## config.mk

```make
export PLATFORM = asap7
export DESIGN_NAME = rf_sequencer
export DESIGN_NICKNAME = d
export VERILOG_FILES = /design/src/rtl/rf_seq_pkg.sv /design/src/rtl/rf_seq_sel_decode.sv /design/src/rtl/rf_sequencer.sv
export SDC_FILE = /design/constraint.sdc
export NUM_CORES = 1
export LEC_CHECK = 0
export CAP_MARGIN = 10
export CORE_MARGIN = 1.2
export CORE_UTILIZATION = 40
export CORNER = WC
export DETAILED_ROUTE_END_ITERATION = 6
export DONT_BUFFER_PORTS = 1
export GPL_TIMING_DRIVEN = 0
export PLACE_DENSITY = 0.63
export SLEW_MARGIN = 20
export SYNTH_ARGS = -nofsm -noshare
export SYNTH_HDL_FRONTEND = slang
export SYNTH_SLANG_ARGS = --single-unit
```

## constraint.sdc

```tcl
# times in ps, capacitances in fF
create_clock -name i_clk -period 430 [get_ports i_clk]
set_clock_uncertainty 15 [all_clocks]
set_input_delay 43 -clock i_clk [delete_from_list [all_inputs] [get_ports i_clk]]
set_output_delay 43 -clock i_clk [all_outputs]
set_load 2 [all_outputs]
```

## src/rtl/rf_seq_pkg.sv

```systemverilog
// Shared types and constants for the register-file command sequencer.
package rf_seq_pkg;

   typedef enum logic [2:0] {
      OP_CLR  = 3'b000,
      OP_LDI  = 3'b001,
      OP_INC  = 3'b010,
      OP_DEC  = 3'b011,
      OP_MOV  = 3'b100,
      OP_ADDK = 3'b101
   } op_e;

   typedef enum logic [1:0] {
      ST_IDLE  = 2'd0,
      ST_READ  = 2'd1,
      ST_WRITE = 2'd2,
      ST_GAP   = 2'd3
   } state_e;

   localparam logic [1:0] FS_CLR  = 2'b00;
   localparam logic [1:0] FS_LOAD = 2'b01;
   localparam logic [1:0] FS_DEC  = 2'b10;
   localparam logic [1:0] FS_INC  = 2'b11;

   localparam logic [2:0] IDX_T1 = 3'd0;
   localparam logic [2:0] IDX_T2 = 3'd1;
   localparam logic [2:0] IDX_T3 = 3'd2;
   localparam logic [2:0] IDX_T4 = 3'd3;
   localparam logic [2:0] IDX_R1 = 3'd4;
   localparam logic [2:0] IDX_R2 = 3'd5;
   localparam logic [2:0] IDX_R3 = 3'd6;
   localparam logic [2:0] IDX_R4 = 3'd7;

   function automatic logic op_is_defined(input logic [2:0] op);
      return (op <= OP_ADDK);
   endfunction

   function automatic logic [1:0] funsel_for(input logic [2:0] op);
      logic [1:0] fs;
      case (op)
         OP_CLR:         fs = FS_CLR;
         OP_LDI, OP_MOV: fs = FS_LOAD;
         OP_DEC:         fs = FS_DEC;
         default:        fs = FS_INC;
      endcase
      return fs;
   endfunction

endpackage

```

## src/rtl/rf_seq_sel_decode.sv

```systemverilog
// Register index + enable to one-hot R/T write strobes (bit3 = R1/T1).
module rf_sel_decode
   import rf_seq_pkg::*;
(
   input  logic [2:0] i_idx,
   input  logic       i_en,
   output logic [3:0] o_rsel,
   output logic [3:0] o_tsel
);

   always_comb begin
      o_rsel = 4'b0000;
      o_tsel = 4'b0000;
      if (i_en) begin
         case (i_idx)
            IDX_T1: o_tsel = 4'b1000;
            IDX_T2: o_tsel = 4'b0100;
            IDX_T3: o_tsel = 4'b0010;
            IDX_T4: o_tsel = 4'b0001;
            IDX_R1: o_rsel = 4'b1000;
            IDX_R2: o_rsel = 4'b0100;
            IDX_R3: o_rsel = 4'b0010;
            IDX_R4: o_rsel = 4'b0001;
         endcase
      end
   end

endmodule

```

## src/rtl/rf_sequencer.sv

```systemverilog
// Expands one register command into timed register-file select pulses.
// Optional undefined-opcode Error pulse: define RF_SEQ_ERR_CHK_EN.
//
// state    | meaning
// ---------+------------------------------------------------------------
// ST_IDLE  | ready, waiting for a command
// ST_READ  | MOV source on Output1, readback captured at end of cycle
// ST_WRITE | one write strobe to the destination register
// ST_GAP   | strobes low; repeats ADDK or finishes with Done
module rf_sequencer
   import rf_seq_pkg::*;
(
   input  logic       i_clk,
   input  logic       i_rst,
   input  logic       i_cmd_valid,
   output logic       o_cmd_ready,
   input  logic [2:0] i_cmd_op,
   input  logic [2:0] i_cmd_dst,
   input  logic [2:0] i_cmd_src,
   input  logic [7:0] i_cmd_imm,
   input  logic [2:0] i_peek_sel,
   input  logic [7:0] i_rf_output1,
   output logic [3:0] o_rsel,
   output logic [3:0] o_tsel,
   output logic [1:0] o_funsel,
   output logic [2:0] o_o1sel,
   output logic [2:0] o_o2sel,
   output logic [7:0] o_rf_input,
   output logic       o_done,
   output logic       o_error
);

   state_e     r_state;
   state_e     w_state_nxt;
   logic [2:0] r_op;
   logic [2:0] r_dst;
   logic [7:0] r_cnt;
   logic [7:0] w_cnt_nxt;
   logic [7:0] r_data;
   logic [1:0] r_funsel;
   logic [2:0] r_o1sel;
   logic [2:0] r_o2sel;
   logic [3:0] r_rsel;
   logic [3:0] r_tsel;
   logic       r_done;
   logic       w_done_nxt;
   logic       w_accept;
   logic [2:0] w_dst;
   logic [3:0] w_rsel;
   logic [3:0] w_tsel;

   assign w_accept = i_cmd_valid && (r_state == ST_IDLE);
   assign w_dst    = w_accept ? i_cmd_dst : r_dst;

   always_comb begin
      w_state_nxt = r_state;
      w_cnt_nxt   = r_cnt;
      w_done_nxt  = 1'b0;
      case (r_state)
         ST_IDLE: begin
            if (w_accept) begin
               case (i_cmd_op)
                  OP_CLR, OP_LDI, OP_INC, OP_DEC: w_state_nxt = ST_WRITE;
                  OP_MOV: w_state_nxt = ST_READ;
                  OP_ADDK: begin
                     w_cnt_nxt = i_cmd_imm;
                     if (i_cmd_imm == 8'd0) begin
                        w_state_nxt = ST_GAP;
                        w_done_nxt  = 1'b1;
                     end else begin
                        w_state_nxt = ST_WRITE;
                     end
                  end
                  default: begin
                     w_state_nxt = ST_GAP;
                     w_done_nxt  = 1'b1;
                  end
               endcase
            end
         end
         ST_READ:  w_state_nxt = ST_WRITE;
         ST_WRITE: begin
            w_state_nxt = ST_GAP;
            if (r_op == OP_ADDK) begin
               w_cnt_nxt  = r_cnt - 8'd1;
               w_done_nxt = (r_cnt == 8'd1);
            end else begin
               w_done_nxt = 1'b1;
            end
         end
         ST_GAP: begin
            if ((r_op == OP_ADDK) && (r_cnt != 8'd0))
               w_state_nxt = ST_WRITE;
            else
               w_state_nxt = ST_IDLE;
         end
      endcase
   end

   // Strobes are decoded from next state so they come out of a flop.
   rf_sel_decode u_sel_decode (
      .i_idx  (w_dst),
      .i_en   (w_state_nxt == ST_WRITE),
      .o_rsel (w_rsel),
      .o_tsel (w_tsel)
   );

   always_ff @(posedge i_clk) begin
      if (i_rst) begin
         r_state  <= ST_IDLE;
         r_op     <= 3'd0;
         r_dst    <= 3'd0;
         r_cnt    <= 8'd0;
         r_data   <= 8'd0;
         r_funsel <= FS_CLR;
         r_o1sel  <= 3'd0;
         r_o2sel  <= 3'd0;
         r_rsel   <= 4'd0;
         r_tsel   <= 4'd0;
         r_done   <= 1'b0;
      end else begin
         r_state <= w_state_nxt;
         r_cnt   <= w_cnt_nxt;
         r_done  <= w_done_nxt;
         r_rsel  <= w_rsel;
         r_tsel  <= w_tsel;
         r_o2sel <= i_peek_sel;
         if (w_accept) begin
            r_op  <= i_cmd_op;
            r_dst <= i_cmd_dst;
            if (op_is_defined(i_cmd_op))
               r_funsel <= funsel_for(i_cmd_op);
            if (i_cmd_op == OP_LDI)
               r_data <= i_cmd_imm;
            if (i_cmd_op == OP_MOV)
               r_o1sel <= i_cmd_src;
         end
         if (r_state == ST_READ)
            r_data <= i_rf_output1;
      end
   end

`ifdef RF_SEQ_ERR_CHK_EN
   logic r_err;
   always_ff @(posedge i_clk) begin
      if (i_rst)
         r_err <= 1'b0;
      else
         r_err <= w_accept && !op_is_defined(i_cmd_op);
   end
   assign o_error = r_err;
`else
   assign o_error = 1'b0;
`endif

   assign o_cmd_ready = (r_state == ST_IDLE);
   assign o_rsel      = r_rsel;
   assign o_tsel      = r_tsel;
   assign o_funsel    = r_funsel;
   assign o_o1sel     = r_o1sel;
   assign o_o2sel     = r_o2sel;
   assign o_rf_input  = r_data;
   assign o_done      = r_done;

endmodule
```

==> results.toml, run 1 <==
[setup_path]
cp.required_ps = 481
cp_max_fo = 10
cp.arrival_ps = 464
worstSetupEndpointType = "flip-flop"
worstSetupStartpointType = "flip-flop"
crit_type = "flip-flop to flip-flop"

[cts]
root_buffer = "BUFx2"
cts.sinks = 41
cts_tree = "built"
path_clk_slew_ps = 64
cts.path.max_buffers = 2
clk_latency_ps = 83
htree_levels = 2
cts_buffers = 5

[cells_and_area]
drive_gt1_share_pct = 39.6
areaGrowthSynthToFinish_pct = 17.7
nets = 346
final_util_pct = 49.2
final_cells = 380
num_antenna_cells = 0
fillCellCount = 422

[synth]
synthesis.area_um2 = 32.0
synthCells = 266
ys_ff_latch = 41
synthMostInstantiatedCell = "DFFHQNx1"
ys_warn_count = 1
async_flop_share_pct = 0
synth_area_leaders = "DFFHQNx1 (37%), AND3x1 (6.6%), AND2x2 (6.0%), AO21x1 (5.7%), BUFx2 (5.5%)"
synthTopCellsByCount = "DFFHQNx1 (41), INVx1 (39), AND3x1 (24), BUFx2 (24), AND2x2 (22)"
synthDistinctLibCells = 32
synth_top_area_share_pct = 37.4
syn_nets = 297
synth_top_area_cell = "DFFHQNx1"
yosys_most_used_dff = "DFFHQNx1"
synth.avg_cell_area_um2 = 0.120
seq_area_frac_synth_pct = 37.4

[min_path]
hold_path.class = "primary input to flip-flop"

[global_routing]
grt_usage_pct = 6.28
grt_pass1_wl_mm = 1.01
grt_overflow_total = 0
grt_pass1_vias = 2199
grt_max_degree = 15

[floorplanning]
die_x_um = 11.3
core_um2 = 76.5
die_area_um2 = 129
num_io_pins = 58
die_y_um = 11.3
start_util_pct = 41.8
num_rows = 32

[route]
drtIter0Drc = 42
dr.pass1.iters = 3
wire_per_inst_um = 1.75
via_count = 2372
vias_per_cell = 6.24
ant_nets = 0
route.detailed.drc = 0
wl_um = 665

[sta]
max_slew_margin_pct = 65.2
rsz0062_at_grt = "no"
timing.setup.tns_ps = 0
finalSetupViolCount = 0
worst_pin_slew_ps = 111
period_share_pct = 96.2
fmax_mhz = 2420
layout_min_cycle_time_ps = 414
drv_slew = 0
report.final.hold_viol_count = 0

[pwr]
vdd_ir_drop_max_uv = 1300
leakage_nw = 477
powerDensity_nw_per_um2 = 5310

[placement]
io_buffers = 0
post-dp-hpwl_um = 496
placed_cells = 330
gp_congestion = 0.545

[status]
status = "finished clean"

[run]
drv_cap = 0
==> worst max-delay path, cell delays in order (launching register included) <==
cell,delay (ps)
DFFHQNx1,112
BUFx2,43
INVx1,31
BUFx2,61
AND3x1,46
AO21x1,24
OA211x2,36
BUFx2,26
==> where the power goes <==
| group | total, mW | internal, mW | switching, mW | leakage (nW) |
|---|---|---|---|---|
| Combinational | 0.0550 | 0.0274 | 0.0272 | 359 |
| Clock | 0.0440 | 0.0126 | 0.0315 | 8.96 |
| Sequential | 0.101 | 0.0971 | 0.00351 | 109 |
==> registers in the layout, summed over array words and instances (netlist names) <==
register	cells
r_cnt	8
o_funsel	2
r_state	2
o_rf_input	8
o_done	1
o_tsel	4
r_op	3
o_o1sel	3
o_rsel	4
o_o2sel	3
r_dst	3
==> final timing paths <==
check	start	endpoint	slack (ps)	cells past startpoint
worst max-delay path	r_state[0]	o_rf_input[3]	16	7
worst min-delay path	i_rst	r_cnt[1]	4	3
worst max register to register	r_state[0]	o_rf_input[3]	16	7
worst min register to register	r_op[1]	r_op[1]	82	1
==> routing by layer <==
| metal | GRT usage [%] | wire length [µm] | vias up |
|---|---|---|---|
| M7 | 0 | 0 | - |
| M6 | 0 | 0 | 0 |
| M5 | 2.55 | 36 | 0 |
| M4 | 2.68 | 77 | 34 |
| M3 | 11.5 | 295 | 145 |
| M2 | 14.0 | 256 | 1216 |
| M1 | - | - | 977 |
==> area by class of cell <==
cell class	count	area, µm²	share of cell area (%)
tie cells	1	0.0437	0.116
clock buffers	5	0.365	0.969
flip-flops and latches	41	12.0	31.8
clock inverters	3	0.262	0.697
inverters	39	1.72	4.57
multi-input cells	158	16.0	42.6
repair buffers	43	3.15	8.37
well taps	64	1.87	4.96
plain buffers	26	2.25	5.97
==> stage by stage <==
stage / hold slack (ps) / cell area (µm²) / power (mW) / worst slack, ps
final: 3.77 / 37.6 / 0.200 / 16.2
after global routing: 0.892 / 37.6 / 0.206 / 0.787
after CTS: 0.254 / 37.2 / 0.200 / -6.65
after detailed placement: 38.0 / 33.8 / 0.153 / -5.80
after global placement: 37.7 / 33.8 / 0.152 / -4.53
after floorplan: 37.6 / 32.0 / 0.148 / 13.4
==> timing repair <==
| action | CTS | global route |
|---|---|---|
| endpoints found under the setup margin | 9 | 22 |
| gates resized for setup | 1 | 2 |
| hold buffers | 35 | 2 |
| pin swaps | 1 | 1 |
| setup buffers | 2 | 4 |
| hold endpoints to repair | 29 | 2 |
==> cell usage in the layout (no fill, tap or decap), types with 2 or more instances in the layout <==
cell / n
BUFx2: 69
DFFHQNx1: 41
INVx1: 38
AND3x1: 24
AND2x2: 22
AO21x1: 21
NAND2x1: 17
OA211x2: 14
AOI21x1: 9
NOR2x1: 8
OR3x1: 7
AND5x1: 4
OAI21x1: 4
AND4x1: 3
OR4x1: 3
OA21x2: 3
BUFx3: 2
BUFx6f: 2
AOI211x1: 2
OAI22x1: 2
AO221x1: 2
OR2x2: 2
AO32x1: 2
INVx3: 2
==> logic make-up (layout without fill, tap and decap cells) <==
family          Yosys count  in the layout  synth area share, %
flops                    41             41                 37.4
compound gates           62             62                 22.0
other cells               1              1                0.137
simple gates             95             95                 27.4
buf+inv                  66            116                 12.5
xor+xnor                  1              1                0.502
Power figures use the tool's default switching activity.
==> inputs of run 2 (changes only) <==
- SETUP_SLACK_MARGIN: default -> 40.0
==> run 2 against run 1 <==
Total power increased by 16%. Flip-flop and latch count unchanged. Critical endpoint is now r_cnt[3]. Global-route usage increased by 0.31 points. First-iteration DRC count increased by 36%. Clock-buffer cell count increased by 3. Setup slack improved by 8.4 ps. Clock power increased by 65%. Die area unchanged. Worst hold slack improved by 1.1 ps. Register-to-register slack improved by 8 ps. Critical path depth increased by 1.
==> results.toml, run 2 (synthesis gave the netlist of run 1 again) <==
[pwr]
power.switching_uw = 61.8
vdd_ir_drop_max_uv = 1930
internal-power_uw = 170
powerDensity_nw_per_um2 = 5850
p_seq_share_pct = 43.3
netSwitchingFraction_pct = 26.6
p_comb_share_pct = 25.4
clkPwrFrac_pct = 31.3
leakage_nw = 525

[cells_and_area]
final_cell_mix = "BUFx2 (69), DFFHQNx1 (41), INVx1 (37)"
nets = 355
num_antenna_cells = 0
drive_gt1_share_pct = 42.5
final_cells = 389
areaGrowthSynthToFinish_pct = 24.2
final_common_cell = "BUFx2"
fillCellCount = 416

[global_routing]
grt_overflow_total = 0
grt_pass1_vias = 2280
grt_usage_pct = 6.58
grt_pass1_wl_mm = 1.07
grt_max_degree = 14

[route]
vias_per_cell = 6.42
wire_per_inst_um = 1.77
route.detailed.drc = 0
wl_um = 687
via_count = 2496
wl_m3_um = 304
ant_nets = 0
wl_m4_um = 71
drtIter0Drc = 57
dr.pass1.iters = 3
drt-m2-wl_um = 273

[sta]
fmax_mhz = 2470
max_slew_margin_pct = 70.8
report.final.hold_viol_count = 0
whs_ps = 4.90
period_share_pct = 94.3
worst_pin_slew_ps = 93.4
setup_slack_ps = 24.5
drv_slew = 0
rsz0062_at_grt = "yes"
finalSetupViolCount = 0
layout_min_cycle_time_ps = 405

[setup_path]
worstSetupEndpointType = "flip-flop"
worstSetupStartpointType = "flip-flop"
cp_top_family = "simple AND/OR/NAND/NOR gates"
cp.arrival_ps = 451
worst_path_max_delay_cell = "DFFHQNx1"
path_buf_inv = 3
r2r-start = "r_state[1]"
path_cells = "BUFx6f, AND3x1, BUFx6f, AND4x2, OR2x6, BUFx12f, AND3x1, OA21x2"
cp.required_ps = 476
crit_type = "flip-flop to flip-flop"
cp_max_fo = 8
max_stage_delay_ps = 91
cp-startpoint = "r_state[1]"

[cts]
path_clk_slew_ps = 62
clk_latency_ps = 82
cts_buffers = 5
htree_levels = 2
cts.path.max_buffers = 2
root_buffer = "BUFx2"
cts.sinks = 41
cts_tree = "built"

[floorplanning]
die_x_um = 11.3
start_util_pct = 41.8
num_rows = 32
num_io_pins = 58
die_area_um2 = 129
core_um2 = 76.5
die_y_um = 11.3

[placement]
placed_cells = 330
pre_cts_slack_ps = -5.01
gp_congestion = 0.548
post-dp-hpwl_um = 490
io_buffers = 0

[run]
drv_cap = 0

[status]
status = "finished clean"

[min_path]
min_from = "i_rst"
hold_path.class = "primary input to flip-flop"
## run 2: what timing repair did
action / in CTS / in global routing
setup endpoints to repair: 24 / 26
pin swaps: 11 / 7
gates resized for setup: 18 / 1
cloned: 0 / 0
setup buffers: 16 / 2
hold buffers: 33 / 0
hold endpoints to repair: 28 / 0
## run 2: final timing paths
path	end	slack, ps	cells after the start
worst max-delay path	r_cnt[3]	25	8
worst min-delay path	r_cnt[4]	5	3
worst max register to register	r_cnt[3]	25	8
worst min register to register	o_rf_input[6]	84	2
## run 2: metrics by stage
step / cell area (µm²) / power, mW / TNS (ps) / util (%)
detailed placement: 33.8 / 0.152 / -5.01 / 44.2
CTS: 39.6 / 0.233 / 0 / 51.7
global placement: 33.8 / 0.152 / -4.11 / 44.2
finish: 39.7 / 0.232 / 0 / 51.9
global route: 39.7 / 0.239 / 0 / 51.9
floorplan: 32.0 / 0.148 / 0 / -
## run 2: power groups by stage
| stage | sequential [mW] | clock [mW] | combinational (mW) |
|---|---|---|---|
| after floorplan | 0.104 | 0 | 0.0437 |
| after global placement | 0.104 | 0 | 0.0479 |
| after detailed placement | 0.104 | 0 | 0.0480 |
| after CTS | 0.101 | 0.0741 | 0.0585 |
| after global routing | 0.101 | 0.0760 | 0.0619 |
| final | 0.101 | 0.0726 | 0.0590 |
## run 2: tightest hold or removal path, cell delays in order
cell and delay [ps]:
BUFx2 19, BUFx2 48, AOI21x1 21
## run 2: layout make-up
class	instances	area [µm²]	share of cell area [%]
plain buffers	27	2.43	6.13
clock buffers	8	1.21	3.05
tie cells	1	0.0437	0.110
multi-input cells	158	16.5	41.7
inverters	39	1.74	4.37
repair buffers	51	3.92	9.88
well taps	64	1.87	4.70
flip-flops and latches	41	12.0	30.1
## run 2: layer usage
metal	vias up	global-route usage, %	share of wire, %
M4	47	2.59	10
M1	995	-	-
M6	0	0	0
M3	145	12.3	44
M7	-	0	0
M2	1309	14.7	40
M5	0	2.71	5.5
==> inputs of run 3 (changes only) <==
--- a/config.mk
+++ b/config.mk
@@ -14,2 +14,3 @@
 export GPL_TIMING_DRIVEN = 0
+export MAX_ROUTING_LAYER = M5
 export PLACE_DENSITY = 0.63
==> constraint.sdc (replaced) <==
# times in ps, capacitances in fF
create_clock -name i_clk -period 430 [get_ports i_clk]
set_clock_uncertainty 15 [all_clocks]
set_input_delay 21.5 -clock i_clk [delete_from_list [all_inputs] [get_ports i_clk]]
set_output_delay 21.5 -clock i_clk [all_outputs]
set_load 2 [all_outputs]
==> run 3 against run 2 <==
Clock-buffer cell count is the same. Setup slack got worse by 2.8 ps. Flip-flop and latch count is the same. Global-route usage increased by 2.4 points. Register-to-register slack worse by 3 ps. Die area is the same. Fmax down 0.69%. Critical endpoint unchanged.
==> results.toml, run 3 (synthesis gave the netlist of run 1 again) <==
[cells_and_area]
final_cell_mix = "BUFx2 (83), DFFHQNx1 (41), INVx1 (38)"
nets = 376
final_cells = 410
fillCellCount = 406
area.sequential_um2 = 12.0
multi_input_area_um2 = 16.9
areaGrowthSynthToFinish_pct = 31.0
fin_area_um2 = 41.9
num_antenna_cells = 0
drive_gt1_share_pct = 47.4
final_common_cell = "BUFx2"

[pwr]
powerDensity_nw_per_um2 = 5720
leakage_nw = 567
vdd_ir_drop_max_uv = 1950

[setup_path]
ff2ff_setup_slack_ps = 22
rr_worst_depth = 8
cp.arrival_ps = 454
worst_path_max_delay_cell = "DFFHQNx1"
worstSetupStartpointType = "flip-flop"
worstSetupEndpointType = "flip-flop"
cp-startpoint = "r_state[1]"
max_stage_delay_ps = 91
r2r-start = "r_state[1]"
crit_type = "flip-flop to flip-flop"
path_buf_inv = 3
cp.required_ps = 476
cp_max_fo = 8
path_cells = "BUFx6f, AND3x1, BUFx6f, AND4x2, OR2x6, BUFx12f, AND3x1, OA21x2"
reg2reg_to = "r_cnt[3]"
cp_top_family = "simple AND/OR/NAND/NOR gates"

[cts]
cts.path.max_buffers = 2
cts_tree = "built"
path_clk_slew_ps = 61
cts_buffers = 5
root_buffer = "BUFx2"
htree_levels = 2
clk_latency_ps = 82
cts.sinks = 41

[global_routing]
busiest_layer = "M2"
grt_usage_pct = 9.03
grtUsagem4_pct = 2.49
grt_max_degree = 14
grt_pass1_vias = 2380
grt_pass1_wl_mm = 1.13
grt_overflow_total = 0
grtUsagem3_pct = 12.9
grt_use_m2_pct = 15.6

[route]
drtIter0Drc = 38
wl_um = 718
dr.pass1.iters = 4
wire_per_inst_um = 1.75
ant_nets = 0
route.detailed.drc = 0
vias_per_cell = 6.23
via_count = 2555

[sta]
fmax_mhz = 2450
finalSetupViolCount = 0
period_share_pct = 95.0
max_slew_margin_pct = 70.7
rsz0062_at_grt = "yes"
report.final.hold_viol_count = 0
worst_pin_slew_ps = 93.7
drv_slew = 0
setup_slack_ps = 21.7
layout_min_cycle_time_ps = 408

[min_path]
hold_path.class = "primary input to flip-flop"
whs_endpoint = "r_cnt[7]"
holdPathStages = 4
min_from = "i_cmd_imm[7]"

[placement]
pre_cts_slack_ps = -5.07
dpl_cell_area_um2 = 33.8
placed_cells = 330
gp_congestion = 0.571
post-dp-hpwl_um = 490
io_buffers = 0

[floorplanning]
die_x_um = 11.3
num_io_pins = 58
die_y_um = 11.3
core_um2 = 76.5
die_area_um2 = 129
num_rows = 32
start_util_pct = 41.8

[status]
status = "finished clean"

[run]
drv_cap = 0
-- run 3: cell types whose count changed in the layout (fill, tap and decap cells not counted), sizes merged --
| cell | delta |
|---|---|
| BUF | +21 |
-- run 3: worst max path at each step --
stage | endpoint | slack [ps] | cells after the start
final | r_cnt[3] | 22 | 8
after global routing | r_cnt[3] | 10 | 7
after CTS | r_cnt[3] | 21 | 8
after detailed placement | o_rf_input[5] | -5 | 7
after global placement | o_rf_input[5] | -4 | 7
after floorplan | r_cnt[3] | 17 | 8
-- run 3: worst reg2reg max path, stage delays in order (launching register included) --
cell and delay [ps]:
DFFHQNx1 91, BUFx6f 32, AND3x1 41, BUFx6f 28, AND4x2 54, OR2x6 36, BUFx12f 25, AND3x1 36
OA21x2 31
-- run 3: power breakdown --
part / internal (mW) / switching [mW]
registers: 0.0970 / 0.00394
logic: 0.0348 / 0.0305
clock network: 0.0429 / 0.0298
-- run 3: repair_timing --
item                                    CTS  global route
cloned                                    0             1
hold endpoints to repair                 39             0
endpoints found under the setup margin   24            28
hold buffers                             52             0
pin swaps                                11            12
gates resized for setup                  15            19
setup buffers                            14             5
-- run 3: per-stage QoR --
stage	utilization, %	total power, mW	hold slack [ps]	setup TNS (ps)
floorplan	-	0.148	16.1	0
CTS	53.2	0.236	0.0465	0
detailed placement	44.2	0.152	16.5	-5.07
global placement	44.2	0.152	16.2	-4.16
finish	54.7	0.239	4.22	0
global route	54.7	0.247	1.16	0
-- run 3: layer usage --
layer | wire length (µm) | part of all wire [%]
M5 | 42 | 5.8
M6 | 0 | 0
M7 | 0 | 0
M2 | 284 | 40
M4 | 74 | 10
M3 | 316 | 44
-- run 3: area by class of cell --
class	instances	area share (%)
clock buffer	8	2.89
sequential	41	28.6
tie	1	0.104
timing repair buffer	72	13.4
tap	64	4.46
multi-input combinational	158	40.4
inverter	39	4.11
buffer	27	6.13
